--- src/rtl/div_stage_unit.sv ---
// div_stage_unit
// Iterative radix-2 restoring divide/remainder unit for the execute stage.
// One divide-class instruction is in flight at a time. While it runs, the
// unit publishes a stage record (register id, ready flag, data) that the
// hazard unit uses for stalling and forwarding.
//
// Ports
//   clock              posedge clock for all state
//   reset              synchronous, active-high reset
//   start              issue request, accepted only while busy=0
//   op                 0=DIV 1=DIVU 2=REM 3=REMU
//   dividend/divisor   operands, sampled on accept
//   dest_reg           destination register id, sampled on accept
//   retire             writeback consumed the result (DONE only)
//   flush              kill the in-flight operation (beats retire/start)
//   busy               high in every state except IDLE
//   result_valid       high only in DONE
//   stage_register_id  in-flight destination, 0 when idle
//   stage_data_ready   0 while computing, 1 in IDLE and DONE
//   stage_data         final result in DONE, 0 otherwise
//
// State   | meaning
// IDLE    | waiting for start
// PREP    | take magnitudes, record signs, catch div-by-zero / overflow
// ITER    | 32 shift/trial-subtract steps
// FIXUP   | pick quotient or remainder, apply sign
// DONE    | result held on the stage record until retire
module div_stage_unit #(
  parameter int WIDTH    = 32,
  parameter int REG_ID_W = 5
) (
  input  logic                clock,
  input  logic                reset,
  input  logic                start,
  input  logic [1:0]          op,
  input  logic [WIDTH-1:0]    dividend,
  input  logic [WIDTH-1:0]    divisor,
  input  logic [REG_ID_W-1:0] dest_reg,
  input  logic                retire,
  input  logic                flush,
  output logic                busy,
  output logic                result_valid,
  output logic [REG_ID_W-1:0] stage_register_id,
  output logic                stage_data_ready,
  output logic [WIDTH-1:0]    stage_data
);

  typedef enum logic [2:0] {IDLE, PREP, ITER, FIXUP, DONE} state_t;

  localparam logic [WIDTH-1:0] MIN_NEG = {1'b1, {(WIDTH-1){1'b0}}};

  state_t              state_q;
  logic [1:0]          op_q;
  logic [WIDTH-1:0]    dividend_q;
  logic [WIDTH-1:0]    divisor_q;
  logic [REG_ID_W-1:0] dest_q;
  logic [WIDTH-1:0]    rem_q;
  logic [WIDTH-1:0]    quo_q;
  logic [4:0]          cnt_q;
  logic                qsign_q;
  logic                rsign_q;
  logic                special_q;

  logic                busy_q;
  logic                result_valid_q;
  logic [REG_ID_W-1:0] stage_id_q;
  logic                stage_ready_q;
  logic [WIDTH-1:0]    stage_data_q;

  logic                op_signed_d;
  logic                dvd_neg_d;
  logic                dvs_neg_d;
  logic [WIDTH-1:0]    dvd_mag_d;
  logic [WIDTH-1:0]    dvs_mag_d;
  logic                div_zero_d;
  logic                ovf_d;
  logic [WIDTH:0]      rem_sh_d;
  logic [WIDTH:0]      trial_d;
  logic [WIDTH-1:0]    fix_sel_d;
  logic                fix_neg_d;
  logic [WIDTH-1:0]    result_d;

  always_comb begin
    op_signed_d = ~op_q[0];
    dvd_neg_d   = op_signed_d & dividend_q[WIDTH-1];
    dvs_neg_d   = op_signed_d & divisor_q[WIDTH-1];
    // Magnitude of MIN_NEG wraps to itself, which is correct read as unsigned.
    dvd_mag_d   = dvd_neg_d ? ('0 - dividend_q) : dividend_q;
    dvs_mag_d   = dvs_neg_d ? ('0 - divisor_q) : divisor_q;
    div_zero_d  = (divisor_q == '0);
    ovf_d       = op_signed_d && (dividend_q == MIN_NEG) && (divisor_q == '1);
    // Partial remainder stays below the divisor, so WIDTH+1 bits hold the shift.
    rem_sh_d    = {rem_q, quo_q[WIDTH-1]};
    trial_d     = rem_sh_d - {1'b0, divisor_q};
    fix_sel_d   = op_q[1] ? rem_q : quo_q;
    fix_neg_d   = op_signed_d & (op_q[1] ? rsign_q : qsign_q);
    if (special_q) result_d = rem_q;
    else           result_d = fix_neg_d ? ('0 - fix_sel_d) : fix_sel_d;
  end

  always_ff @(posedge clock) begin
    if (reset || flush) begin
      state_q        <= IDLE;
      busy_q         <= 1'b0;
      result_valid_q <= 1'b0;
      stage_id_q     <= '0;
      stage_ready_q  <= 1'b1;
      stage_data_q   <= '0;
      special_q      <= 1'b0;
    end else begin
      case (state_q)
        IDLE: begin
          if (start) begin
            op_q          <= op;
            dividend_q    <= dividend;
            divisor_q     <= divisor;
            dest_q        <= dest_reg;
            state_q       <= PREP;
            busy_q        <= 1'b1;
            stage_id_q    <= dest_reg;
            stage_ready_q <= 1'b0;
          end
        end
        PREP: begin
          qsign_q   <= dvd_neg_d ^ dvs_neg_d;
          rsign_q   <= dvd_neg_d;
          quo_q     <= dvd_mag_d;
          divisor_q <= dvs_mag_d;
          cnt_q     <= 5'd31;
          // Special cases skip ITER; the preset result rides through FIXUP
          // in rem_q so every path reaches DONE through the same register.
          if (div_zero_d) begin
            special_q <= 1'b1;
            rem_q     <= op_q[1] ? dividend_q : '1;
            state_q   <= FIXUP;
          end else if (ovf_d) begin
            special_q <= 1'b1;
            rem_q     <= op_q[1] ? '0 : MIN_NEG;
            state_q   <= FIXUP;
          end else begin
            special_q <= 1'b0;
            rem_q     <= '0;
            state_q   <= ITER;
          end
        end
        ITER: begin
          rem_q <= trial_d[WIDTH] ? rem_sh_d[WIDTH-1:0] : trial_d[WIDTH-1:0];
          quo_q <= {quo_q[WIDTH-2:0], ~trial_d[WIDTH]};
          cnt_q <= cnt_q - 5'd1;
          if (cnt_q == 5'd0) state_q <= FIXUP;
        end
        FIXUP: begin
          stage_data_q   <= result_d;
          result_valid_q <= 1'b1;
          stage_ready_q  <= 1'b1;
          state_q        <= DONE;
        end
        DONE: begin
          if (retire) begin
            state_q        <= IDLE;
            busy_q         <= 1'b0;
            result_valid_q <= 1'b0;
            stage_id_q     <= '0;
            stage_data_q   <= '0;
          end
        end
        default: state_q <= IDLE;
      endcase
    end
  end

  assign busy              = busy_q;
  assign result_valid      = result_valid_q;
  assign stage_register_id = stage_id_q;
  assign stage_data_ready  = stage_ready_q;
  assign stage_data        = stage_data_q;

endmodule

--- config.mk ---
export PLATFORM = ihp-sg13g2
export DESIGN_NAME = div_stage_unit
export DESIGN_NICKNAME = d
export VERILOG_FILES = /design/src/rtl/div_stage_unit.sv
export SDC_FILE = /design/constraint.sdc
export NUM_CORES = 1
export LEC_CHECK = 0
export ABC_AREA = 1
export BUFFER_PORTS_ARGS = -buffer_cell sg13g2_buf_1
export CELL_PAD_IN_SITES_DETAIL_PLACEMENT = 0
export CELL_PAD_IN_SITES_GLOBAL_PLACEMENT = 1
export CORE_MARGIN = 25
export CORE_UTILIZATION = 47
export CTS_CLUSTER_SIZE = 5
export DETAILED_ROUTE_END_ITERATION = 10
export GPL_ROUTABILITY_DRIVEN = 0
export HOLD_SLACK_MARGIN = 0.12
export PLACE_DENSITY_LB_ADDON = 0.1
export SETUP_SLACK_MARGIN = 0.02
export SLEW_MARGIN = 0
export SYNTH_ARGS = -nofsm -noshare
export SYNTH_HDL_FRONTEND = slang
export SYNTH_SLANG_ARGS = --single-unit
--- constraint.sdc ---
create_clock -name clock -period 4 [get_ports clock]
set_input_delay 0.6 -clock clock [delete_from_list [all_inputs] [get_ports clock]]
set_output_delay 0.6 -clock clock [all_outputs]
set_load 0.01 [all_outputs]
; ---- Word level (Yosys, flattened, before mapping)
; Index checks and enable logic that the tools add are counted.
; Widths: inputs -> output; s select.
[op_classes]
n_bitwise = 7
n_eq_ne = 10
addsub = 5
n_mux = 35
n_reduce_logical = 19
[ops]
columns = cell, count
row1 = $mux 32, 12
row2 = $pmux 32 s2, 4
row3 = $sub 1x32->32 const A, 3
row4 = $eq 32x32->1 const B, 2
row5 = $sub 33x32->33, 1
row6 = $logic_not 32->1, 1
row7 = $pmux 5 s2, 2
row8 = $pmux 3 s5, 1
row9 = $mux 5, 2
row10 = $reduce_bool 2->1, 5
row11 = $mux 3, 3
row12 = $reduce_and 3->1, 3
row13 = $mux 1, 8
row14 = $ne 2x2->1 const B, 4
row15 = $reduce_and 2->1, 4
row16 = $eq 3x2->1 const B, 2
row17 = $pmux 1 s2, 3
row18 = $logic_not 5->1, 1
row19 = $sub 5x1->5 const B, 1
row20 = $reduce_and 4->1, 1
row21 = $and 1x1->1, 3
row22 = $eq 3x1->1 const B, 1
row23 = $eq 3x3->1 const B, 1
row24 = $logic_not 3->1, 1
row25 = other kinds (4), 7
[totals]
ff_bits = 181

; ---- Depth between registers and ports, before layout
; Gate-level depths: netlist of the first run.
[depth]
word_depth = 6
depth_mapped = 44
ltp_nobuf = 43

; ---- Worst setup path before layout of the first run
; No wires, ideal clock.
[synth_timing]
path_type = register -> register
start = reg divisor_q[0]
end = reg rem_q[0]
arrival_time_ns = 2.882
path_slack_ns = 0.995
path_stages_with_launch = 44
period_less_slack_ns = 3.005
path_buffers = 2
path_cell_list = dfrbpq_1 nor2_2 inv_2 nor2_2 inv_2 nor2_2 inv_2 nor2_2 inv_2 nor2_2 inv_2 nor2_2 inv_2 nor2_2 inv_2 nor2_2 nand2_2 nor2_2 (+8 left out) nand2_2 nor2_2 nand2_2 nor2_2 nand2_2 nor2_2 nand2_2 nor2_2 nand2_2 nor2_2 nand2_2 nor2_2 nand2_2 nor2_2 buf_8 buf_16 a21oi_1 a21oi_1
[synth_between]
elab_chain_len = 5
[synth_lines]
columns = element, line_no
row1 = "start, declared", 55  ; logic [WIDTH-1:0] divisor_q;
row2 = "start signal, assigned", 116  ; divisor_q <= divisor;
row3 = "start signal, assigned", 128  ; divisor_q <= dvs_mag_d;
row4 = branches (longest 4 deep; another with $sub 33x32->33), --
row5 = $pmux 32 s2 (*), 111  ; case (state_q)
row6 = "end signal, assigned", 134  ; rem_q <= op_q[1] ? dividend_q : '1;
row7 = "end signal, assigned", 138  ; rem_q <= op_q[1] ? '0 : MIN_NEG;
row8 = "end signal, assigned", 147  ; rem_q <= trial_d[WIDTH] ? rem_sh_d[WIDTH-1:0] : trial_d[WIDTH-1:0];
row9 = "end, declared", 57  ; logic [WIDTH-1:0] rem_q;
; Every way passes the cells marked *.
; A chain may end at the register's enable or synchronous reset.

; ---- Final worst setup path of the first run
[layout_timing]
start = reg divisor_q[0]
end = reg rem_q[18]
; Same word-level chain as after synthesis.

==> out/qor.csv, run 1 <==
stage;metric;value;unit
global_route;gr-usage-all-layers;10.2;%
setup_path;path_delay_family;simple AND/OR/NAND/NOR gates;
power;power;7130;uW
power;leakagePower;1.39;uW
global_route;grt_pass1_vias;12300;
routing;drt_first_pass_iters;4;
timing;fmax;279;MHz
synth;ys_dominant_reg_cell;dfrbpq_1;
setup_path;crit_path_top_delay_cell;dfrbpq_1;
global_route;gr-total-overflow;0;
setup_path;path_buf_inv;9;
synth;synth_top_area_share;39.7;%
routing;route.detailed.drc;0;
timing;final-max-slew-violation-count;0;
floorplanning;rows;57;
cts;cts_buffers;49;
power;internal-power;4910;uW
finish;n_antenna_cell;0;
synth;yosysSeqAreaShare;39.7;%
synth;yosysWarningCount;1;
synth;syn_area;22300;um2
synth;synth-seq-cells;181;
finish;nFillCells;2793;
setup_path;path_class;register to register;
power;swShare;31.2;%
routing;wl_per_cell;26.3;um
finish;drive_gt1_share;6.31;%
cts;clk_latency;0.38;ns
setup_path;worstSetupEndpointType;register;
floorplanning;die_h;268;um
setup_path;cp.required;4.24;ns
finish;regArea;8870;um2
floorplanning;die_w;268;um
cts;clockBufferDepth;3;
finish;fin_nets;2208;
power;p_clk_share;25.5;%
timing;drv_fanout;1;
global_route;grt_max_degree;17;
setup_path;cp-start-kind;register;
power;irDropWorstVdd;0.00501;V
cts;clockRootBuffer;buf_8;
worst_hold_path;worstHoldPathType;register to register;
setup_path;cpMostUsedCell;nor2_2;
status;violations;max-fanout violations;
setup_path;cpPeakStageDelay;0.22;ns
setup_path;cp_max_fo;7;
timing;period_share;89.5;%
synth;yosysMostFrequentCell;nand2_1;
global_route;antenna_found_initial;0;
routing;num_vias;12400;
synth;ys_top_cells_by_count;273 x nand2_1, 238 x a21oi_1, 197 x inv_1;
power;power.density;273;nW/um2
status;run_status;finished, violations left;
finish;design_area;26100;um2
finish;area_growth;17.0;%
cts;htreeDepth;5;
finish;multi_input_area;11500;um2
synth;synthCells;1758;
finish;final_util;55.8;%
placement;portBuffers;115;
power;p_sw;2220;uW
synth;syn_avg_cell_area;12.7;um2
timing;setup_viol;0;
cts;cts.clk_slew.worst_paths;0.03;ns
timing;period_minus_slack;3.58;ns
cts;cts_setup_buffers;0;
floorplanning;coreArea;46800;um2
placement;dpl_cell_area;24600;um2
cts;cts_tree;done;
timing;setup-tns-final;0;ns
routing;drt_iter0_markers;630;
global_route;grt_pass1_wl;85300;um
job;drv_cap;0;
power;comb_power_share;27.6;%
synth;ys_top_cells_by_area;dfrbpq_1 40%, a21oi_1 9.7%, nand2_1 8.9%;
setup_path;critPathArrivalTime;3.82;ns
routing;vias_per_cell;5.77;
synth;synth_largest_area_cell;dfrbpq_1;
timing;rsz0062_at_grt;no;
routing;ant_nets;0;
timing;clock_skew;0.0107;ns
synth;ys_types;35;
placement;hpwl;46800;um
power;power_frac_seq;46.9;%
routing;wirelength;56300;um
floorplanning;die_area;71900;um2
timing;worst_slew_pin_slew;0.532;ns
timing;finalHoldViolations;0;
cts;clock-sinks;181;
floorplanning;io_pins;116;
floorplanning;n_tap_cell;0;
floorplanning;initial_core_util;47.7;%
timing;relSlewSlack;78.8;%
power by group through the flow:
stage | Sequential (uW) | Clock (uW) | Combinational, uW
6_report | 3340 | 1820 | 1970
4_1_cts | 3340 | 1840 | 1950
3_3_place_gp | 3360 | 0 | 1910
2_1_floorplan | 3190 | 0 | 1470
5_1_grt | 3390 | 1930 | 2210
3_5_place_dp | 3360 | 0 | 1940
state kept, by name, summed over array words and instances (netlist names):
name	flops
dividend_q	32
divisor_q	32
quo_q	32
rem_q	32
stage_data	32
cnt_q	5
stage_register_id	5
state_q	3
op_q	2
busy	1
qsign_q	1
result_valid	1
rsign_q	1
special_q	1
stage_data_ready	1
repair_timing:
item,CTS,global route
resized for setup,0,8
hold buffers,0,0
endpoints found under the setup margin,0,21
metal layers:
metal / wire, um / global-route usage (%) / vias to the layer above
Metal3: 24800 / 16.4 / 281
Metal4: 1760 / 0 / 6
Metal2: 29700 / 25.5 / 5593
Metal5: 21 / 0 / -
Metal1: - / - / 6472
path summary, 6_finish.rpt:
check | startpoint | to | slack [ns] | depth (start not counted)
worst min-delay path | quo_q[0]$_DFFE_PP_ | quo_q[0]$_DFFE_PP_ | 0.30 | 2
worst max-delay path | divisor_q[0]$_DFFE_PP_ | rem_q[18]$_DFFE_PP_ | 0.42 | 44
worst max register to register | divisor_q[0]$_DFFE_PP_ | rem_q[18]$_DFFE_PP_ | 0.42 | 44
worst min register to register | quo_q[0]$_DFFE_PP_ | quo_q[0]$_DFFE_PP_ | 0.30 | 2
cell type report:
type | count | share of cell area (%)
Clock buffer | 49 | 5.75
Clock inverter | 11 | 0.229
Inverter | 210 | 4.48
Multi-Input combinational cell | 1267 | 43.8
Sequential cell | 181 | 33.9
Tie cell | 181 | 5.03
Timing Repair Buffer | 242 | 6.76
layout by cell type (no fill, tap or decap):
master | Yosys | routed
a221oi_1 | 1 | 1
nor3_2 | 2 | 2
xor2_1 | 9 | 9
nor4_1 | 5 | 5
nand4_1 | 7 | 7
nor3_1 | 21 | 21
nand2b_2 | 4 | 4
nor2b_1 | 19 | 19
nor2b_2 | 2 | 2
nand2_2 | 21 | 22
buf_1 | 88 | 236
nor2_2 | 34 | 35
buf_2 | 6 | 6
buf_8 | 3 | 33
tiehi | 1 | 181
nand3_1 | 101 | 101
nand3b_1 | 17 | 17
nand2_1 | 273 | 272
a21o_1 | 34 | 34
inv_1 | 197 | 208
nand2b_1 | 26 | 26
a21oi_1 | 238 | 238
dfrbpq_1 | 181 | 181
o21ai_1 | 164 | 164
and2_1 | 3 | 3
xnor2_1 | 50 | 50
mux2_1 | 3 | 3
inv_2 | 12 | 12
inv_4 | 1 | 1
a21oi_2 | 2 | 2
a22oi_1 | 41 | 41
buf_16 | 2 | 16
or2_1 | 1 | 1
nor2_1 | 188 | 187
and3_1 | 1 | 1
tightest hold or removal path, cell delays in order, from the launching register on:
cell and delay (ns):
dfrbpq_1 0.18, nand2_1 0.04, o21ai_1 0.04
kinds of logic after synthesis:
| kind of cell | Yosys count | synth area share (%) |
|---|---|---|
| AND/OR/NAND/NOR | 725 | 26.7 |
| AO/OA/AOI/OAI | 480 | 20.4 |
| buffers and inverters | 309 | 9.06 |
| flip-flops | 181 | 39.7 |
| XOR/XNOR | 59 | 3.83 |
| multiplexers | 3 | 0.244 |
| other | 1 | 0.0325 |
through the flow:
step	instances	worst slack (ns)	hold WS, ns
global placement	2081	0.472	0.279
finish	2141	0.420	0.299
global route	2141	0.0325	0.313
CTS	2141	0.339	0.296
floorplan	1938	0.995	0.268
detailed placement	2081	0.376	0.286
No activity file was read; power rests on OpenSTA's default activity.
==> run 2: changes to the inputs <==
CORE_UTILIZATION = 42   (was 47)
SKIP_LAST_GASP = 1   (was default)
clock period = 2.9 ns   (was 4 ns; I/O delays follow)
==> run 2 against run 1 <==
  * The run ends with max-fanout violations, negative setup slack unresolved
  * Critical path depth decreased by 6
  * Fmax increased by 12%
  * Sequential power increased by 38%
  * Register-to-register slack got worse by 0.70 ns
  * Total power increased by 48%
  * Design area increased by 13%
  * Via count increased by 11%
  * Combinational power increased by 73%
  * Largest cell class unchanged
  * Flip-flop and latch count unchanged
==> out/qor.csv, run 2 (same netlist as run 1, synthesis figures left out) <==
stage;metric;value;unit;change
status;run_status;finished, violations left;;
status;violations;max-fanout violations, negative setup slack;;
finish;final_common_cell;buf_1;;
routing;drt_first_pass_iters;5;;+1
routing;drt_iter0_markers;681;;+8.1%
timing;drv_fanout;1;;unchanged
power;swShare;32.0;%;+0.83 points
cts;cts_buffers;49;;unchanged
timing;fmax;314;MHz;+12%
global_route;grt_pass1_wl;95000;um;+11%
finish;n_antenna_cell;0;;unchanged
floorplanning;io_pins;116;;unchanged
timing;rsz0062_at_grt;yes;;
timing;period_minus_slack;3.18;ns;-0.398 ns
setup_path;critPathArrivalTime;3.43;ns;-0.39 ns
routing;num_vias;13700;;+11%
setup_path;crit_path_top_delay_cell;dfrbpq_2;;
finish;final_util;56.5;%;+0.74 points
floorplanning;rows;60;;+5.3%
cts;hold_buffers;0;;unchanged
cts;clock-sinks;181;;unchanged
timing;final-max-slew-violation-count;0;;unchanged
finish;nFillCells;3149;;+13%
routing;metal2_length;33100;um;+11%
worst_hold_path;worstHoldPathType;input port to register;;
placement;portBuffers;115;;unchanged
power;leakagePower;1.53;uW;+10%
routing;metal4WireLength;2750;um;+56%
power;power_frac_seq;43.7;%;-3.2 points
timing;worst_slew_pin_slew;0.438;ns;-0.0943 ns
floorplanning;die_h;281;um;+4.7%
timing;period_share;110;%;+20 points
power;internal-power;7190;uW;+46%
global_route;grt_pass1_vias;13600;;+11%
finish;area_growth;31.9;%;
routing;ant_nets;0;;unchanged
finish;drive_gt1_share;11.6;%;+5.3 points
setup_path;cp.required;3.15;ns;-1.09 ns
finish;final_cell_mix;537 x buf_1, 234 x nand2_1, 208 x a21oi_1;;
setup_path;cpPeakStageDelay;0.21;ns;about the same
routing;wl_metal3;27400;um;+11%
floorplanning;initial_core_util;42.9;%;-4.8 points
setup_path;cp_max_fo;3;;-4
power;power;10600;uW;+48%
power;comb_power_share;32.2;%;+4.6 points
routing;wl_per_cell;25.4;um;-3.2%
timing;holdWs;0.226;ns;-0.0735 ns
placement;dpl_cell_area;26000;um2;+5.8%
timing;setup_viol;46;;+46
timing;setup_ws;-0.282;ns;-0.702 ns
routing;route.detailed.drc;0;;unchanged
placement;pre_cts_slack;-0.314;ns;-0.691 ns
floorplanning;die_w;281;um;+4.7%
routing;wirelength;63200;um;+12%
power;irDropWorstVdd;0.0239;V;+380%
floorplanning;coreArea;52100;um2;+11%
setup_path;cp-start-kind;register;;
cts;cts_tree;done;;
cts;clockRootBuffer;buf_8;;
cts;clk_latency;0.38;ns;about the same
power;p_clk_share;24.2;%;-1.3 points
timing;relSlewSlack;82.6;%;+3.8 points
routing;vias_per_cell;5.53;;-4.1%
global_route;grt_max_degree;17;;unchanged
setup_path;worstSetupEndpointType;register;;
global_route;antenna_found_initial;0;;unchanged
finish;fin_nets;2552;;+16%
job;drv_cap;0;;unchanged
placement;hpwl;50000;um;+6.9%
finish;design_area;29500;um2;+13%
timing;clock_skew;0.0149;ns;+0.00427 ns
floorplanning;die_area;78800;um2;+9.6%
floorplanning;n_tap_cell;0;;unchanged
cts;cts.clk_slew.worst_paths;0.03;ns;about the same
setup_path;path_class;register to register;;
power;power.density;359;nW/um2;+31%
power;p_sw;3390;uW;+52%
global_route;gr-usage-all-layers;10.6;%;+0.32 points
global_route;gr-total-overflow;0;;unchanged
cts;clockBufferDepth;3;;unchanged
timing;finalHoldViolations;0;;unchanged
cts;htreeDepth;5;;unchanged
setup_path;cpMostUsedCell;buf_1;;
-- run 2: cell types whose count changed in the layout (fill, tap and decap cells not counted), sizes merged --
cell / before / now
buf: 291 / 635
-- run 2: what timing repair did --
action / 4_1_cts / 5_1_grt
gates cloned: 0 / 0
endpoints found under the setup margin: 47 / 65
endpoints found under the hold margin: 0 / 0
pin swaps: 6 / 56
gates resized for setup: 33 / 128
setup buffers: 171 / 80
-- run 2: critical path: cells and delay by family (launching register included) --
family	cells	cell delay, ns
AND/OR/NAND/NOR	12	1.17
AO/OA/AOI/OAI	2	0.16
buffers and inverters	24	1.54
flip-flops	1	0.21
-- run 2: final timing paths --
check / startpoint / end / slack, ns / cells past startpoint
min: dividend[12] / dividend_q[12]$_DFFE_PP_ / 0.23 / 3
max: rem_q[0]$_DFFE_PP_ / stage_data[11]$_SDFFE_PP0P_ / -0.28 / 38
min reg2reg: quo_q[0]$_DFFE_PP_ / quo_q[0]$_DFFE_PP_ / 0.29 / 2
max reg2reg: rem_q[0]$_DFFE_PP_ / stage_data[11]$_SDFFE_PP0P_ / -0.28 / 38
-- run 2: layer usage --
metal / GRT usage, % / vias to the layer above / share of wire [%]
Metal1: - / 7182 / -
Metal2: 26.6 / 6180 / 52
Metal3: 16.5 / 381 / 43
Metal4: 0.143 / 0 / 4.4
Metal5: 0 / - / 0
-- run 2: layout make-up --
type	instances	area [um2]	share of cell area, %
clock buffers	49	1500	5.10
clock inverters	11	59.9	0.203
inverters	210	1200	4.06
multi-input cells	1267	11900	40.2
flip-flops and latches	181	8880	30.1
tie cells	181	1310	4.46
repair buffers	586	4670	15.8
-- run 2: power groups by stage --
stage	registers (uW)	logic, uW	clock network (uW)
2_1_floorplan	4400	2030	0
3_3_place_gp	4630	2920	0
3_5_place_dp	4640	2960	0
4_1_cts	4610	3140	2580
5_1_grt	4690	3780	2700
6_report	4620	3400	2550
-- run 2: per-stage QoR --
step           instances  TNS, ns
2_1_floorplan       1938    -1.87
3_3_place_gp        2261    -6.44
3_5_place_dp        2261    -8.52
4_1_cts             2491    -8.36
5_1_grt             2485   -22.95
6_report            2485    -8.20
==> run 3: changes to the inputs <==
TNS_END_PERCENT = 20   (was default)
==> run 3 against run 2 <==
  * The run still ends with max-fanout violations, negative setup slack unresolved
  * Count of clock-buffer cells in the layout stayed put
  * Clock power is essentially flat
  * Register-to-register slack worse by 0.13 ns
  * Clock skew fell by 0.0069 ns
  * Sequential power hardly changed
  * Hold slack improved by 0.0045 ns
  * Design area shrank 1.2%
  * Utilization shrank 0.70 points
  * Combinational power fell by 5%
  * First-iteration DRC count up 6.6%
  * Fmax decreased by 3.9%
  * Highest routed layer unchanged
==> out/qor.csv, run 3 (same netlist as run 1, synthesis figures left out) <==
stage;metric;value;unit;change
finish;n_antenna_cell;0;;unchanged
timing;clock_skew;0.00799;ns;-0.00694 ns
power;leakagePower;1.56;uW;+2.0%
timing;setup_viol;49;;+6.5%
worst_hold_path;min_delay_path_depth;3;;unchanged
cts;cts.clk_slew.worst_paths;0.03;ns;about the same
floorplanning;coreArea;52100;um2;unchanged
setup_path;path_class;register to register;;
global_route;grt_max_degree;17;;unchanged
routing;wl_per_cell;25.3;um;-0.46%
timing;holdWs;0.230;ns;+0.00451 ns
placement;portBuffers;115;;unchanged
timing;worst_slew_pin_slew;0.604;ns;+0.166 ns
global_route;gr-usage-all-layers;10.8;%;+0.27 points
power;swShare;31.9;%;-0.15 points
cts;clock-sinks;181;;unchanged
setup_path;path_buf_inv;11;;-54%
timing;final-max-slew-violation-count;0;;unchanged
global_route;gr-total-overflow;0;;unchanged
power;p_clk_share;24.5;%;+0.3 points
finish;final_common_cell;buf_1;;
status;run_status;finished, violations left;;
routing;ant_nets;0;;unchanged
timing;relSlewSlack;75.9;%;-6.6 points
floorplanning;rows;60;;unchanged
routing;num_vias;13700;;-0.52%
finish;area_growth;30.3;%;
global_route;antenna_found_initial;0;;unchanged
floorplanning;initial_core_util;42.9;%;unchanged
setup_path;cpMostUsedCell;nor2_2;;
timing;setup_ws;-0.412;ns;-0.130 ns
setup_path;worstSetupEndpointType;register;;
routing;route.detailed.drc;0;;unchanged
routing;drt_iter0_markers;726;;+6.6%
placement;pre_cts_slack;-0.285;ns;+0.0295 ns
timing;period_minus_slack;3.31;ns;+0.130 ns
cts;cts_buffers;49;;unchanged
worst_hold_path;worstHoldPathType;input port to register;;
cts;cts_tree;done;;
setup_path;timing.rr.end;rem_q[12]$_DFFE_PP_;;
timing;rsz0062_at_grt;yes;;
setup_path;cpPeakStageDelay;0.19;ns;-0.02 ns
timing;drv_fanout;1;;unchanged
power;comb_power_share;31.0;%;-1.2 points
job;drv_cap;0;;unchanged
worst_hold_path;whs_endpoint;dividend_q[11]$_DFFE_PP_;;
cts;htreeDepth;5;;unchanged
setup_path;critPathArrivalTime;3.56;ns;+0.13 ns
floorplanning;n_tap_cell;0;;unchanged
power;irDropWorstVdd;0.00903;V;-62%
floorplanning;die_h;281;um;unchanged
cts;clockRootBuffer;buf_8;;
global_route;grt_pass1_vias;14000;;+2.7%
power;power.density;356;nW/um2;-0.75%
global_route;grt_pass1_wl;97400;um;+2.4%
timing;finalHoldViolations;0;;unchanged
placement;hpwl;49700;um;-0.76%
placement;dpl_cell_area;25900;um2;-0.35%
power;p_sw;3300;uW;-2.4%
routing;vias_per_cell;5.49;;-0.72%
timing;setup-tns-final;-15.50;ns;-7.31 ns
finish;fin_nets;2557;;+0.20%
cts;clockBufferDepth;3;;unchanged
finish;final_cell_mix;555 x buf_1, 255 x nand2_1, 235 x a21oi_1;;
setup_path;crit_path_top_delay_cell;dfrbpq_2;;
worst_hold_path;hp-start;dividend[11];;
floorplanning;die_area;78800;um2;unchanged
setup_path;cp-start-kind;register;;
finish;drive_gt1_share;8.23;%;-3.4 points
power;power_frac_seq;44.5;%;+0.8 points
power;internal-power;7060;uW;-1.8%
setup_path;path_delay_family;simple AND/OR/NAND/NOR gates;;
timing;period_share;114;%;+4.5 points
cts;clk_latency;0.38;ns;about the same
finish;final_util;55.8;%;-0.70 points
setup_path;cp.required;3.15;ns;about the same
setup_path;ff2ff_path_depth;45;;+18%
setup_path;reg2reg_from;divisor_q[1]$_DFFE_PP_;;
setup_path;r2r_setup_slack;-0.41;ns;-0.13 ns
routing;wirelength;63100;um;-0.26%
floorplanning;die_w;281;um;unchanged
finish;design_area;29100;um2;-1.2%
finish;nFillCells;3105;;-1.4%
setup_path;cp_max_fo;8;;+5
routing;drt_first_pass_iters;5;;unchanged
status;violations;max-fanout violations, negative setup slack;;
floorplanning;io_pins;116;;unchanged
timing;fmax;302;MHz;-3.9%
run 3: cell count changes in the layout (fill, tap and decap cells not counted), moves of 9 or more:
cell,before,now
a21oi_1,208,235
a21oi_2,32,5
buf_1,537,555
buf_8,55,46
nand2_1,234,255
nand2_2,60,39
nor2_1,165,177
nor2_2,57,45
run 3: power groups by stage:
stage	Combinational, uW	Clock, uW	Sequential [uW]
floorplan	2030	0	4400
global placement	2890	0	4630
detailed placement	2920	0	4630
CTS	3130	2570	4610
global route	3580	2680	4670
finish	3220	2540	4610
run 3: tightest hold or removal path: stages:
cell and delay (ns):
buf_1 0.05, nor2_1 0.06, a21oi_1 0.03
run 3: worst max path at each step:
stage / start / end / depth (start not counted)
2_1_floorplan: divisor_q[0]$_DFFE_PP_ / rem_q[0]$_DFFE_PP_ / 43
3_3_place_gp: dividend_q[0]$_DFFE_PP_ / state_q[0]$_SDFFE_PP0P_ / 41
3_5_place_dp: dividend_q[0]$_DFFE_PP_ / state_q[0]$_SDFFE_PP0P_ / 41
4_1_cts: dividend_q[0]$_DFFE_PP_ / state_q[0]$_SDFFE_PP0P_ / 41
5_1_grt: divisor_q[1]$_DFFE_PP_ / rem_q[12]$_DFFE_PP_ / 45
6_report: divisor_q[1]$_DFFE_PP_ / rem_q[12]$_DFFE_PP_ / 45
run 3: per-layer routing:
layer	track usage (%)	vias up	routed length, um
Metal5	0	-	0
Metal3	16.4	315	26800
Metal4	0.659	0	2720
Metal1	-	7192	-
Metal2	27.5	6165	33500
run 3: repair_timing:
action / CTS / global route
setup buffers: 275 / 24
resized for setup: 29 / 40
pin swaps: 11 / 21
hold buffers: 0 / 0
endpoints found under the setup margin: 48 / 71
run 3: area by class of cell:
| cell class | count | area, um2 | area share, % |
|---|---|---|---|
| Clock buffer | 49 | 1500 | 5.17 |
| Clock inverter | 11 | 59.9 | 0.206 |
| Sequential cell | 181 | 8870 | 30.5 |
| Timing Repair Buffer | 591 | 4600 | 15.8 |
| Tie cell | 181 | 1310 | 4.51 |
| Inverter | 210 | 1180 | 4.04 |
| Multi-Input combinational cell | 1267 | 11600 | 39.8 |
run 3: per-stage QoR:
step / cells / total power, uW
floorplan: 1938 / 6430
global route: 2490 / 10900
CTS: 2584 / 10300
detailed placement: 2249 / 7550
finish: 2490 / 10400
global placement: 2249 / 7510
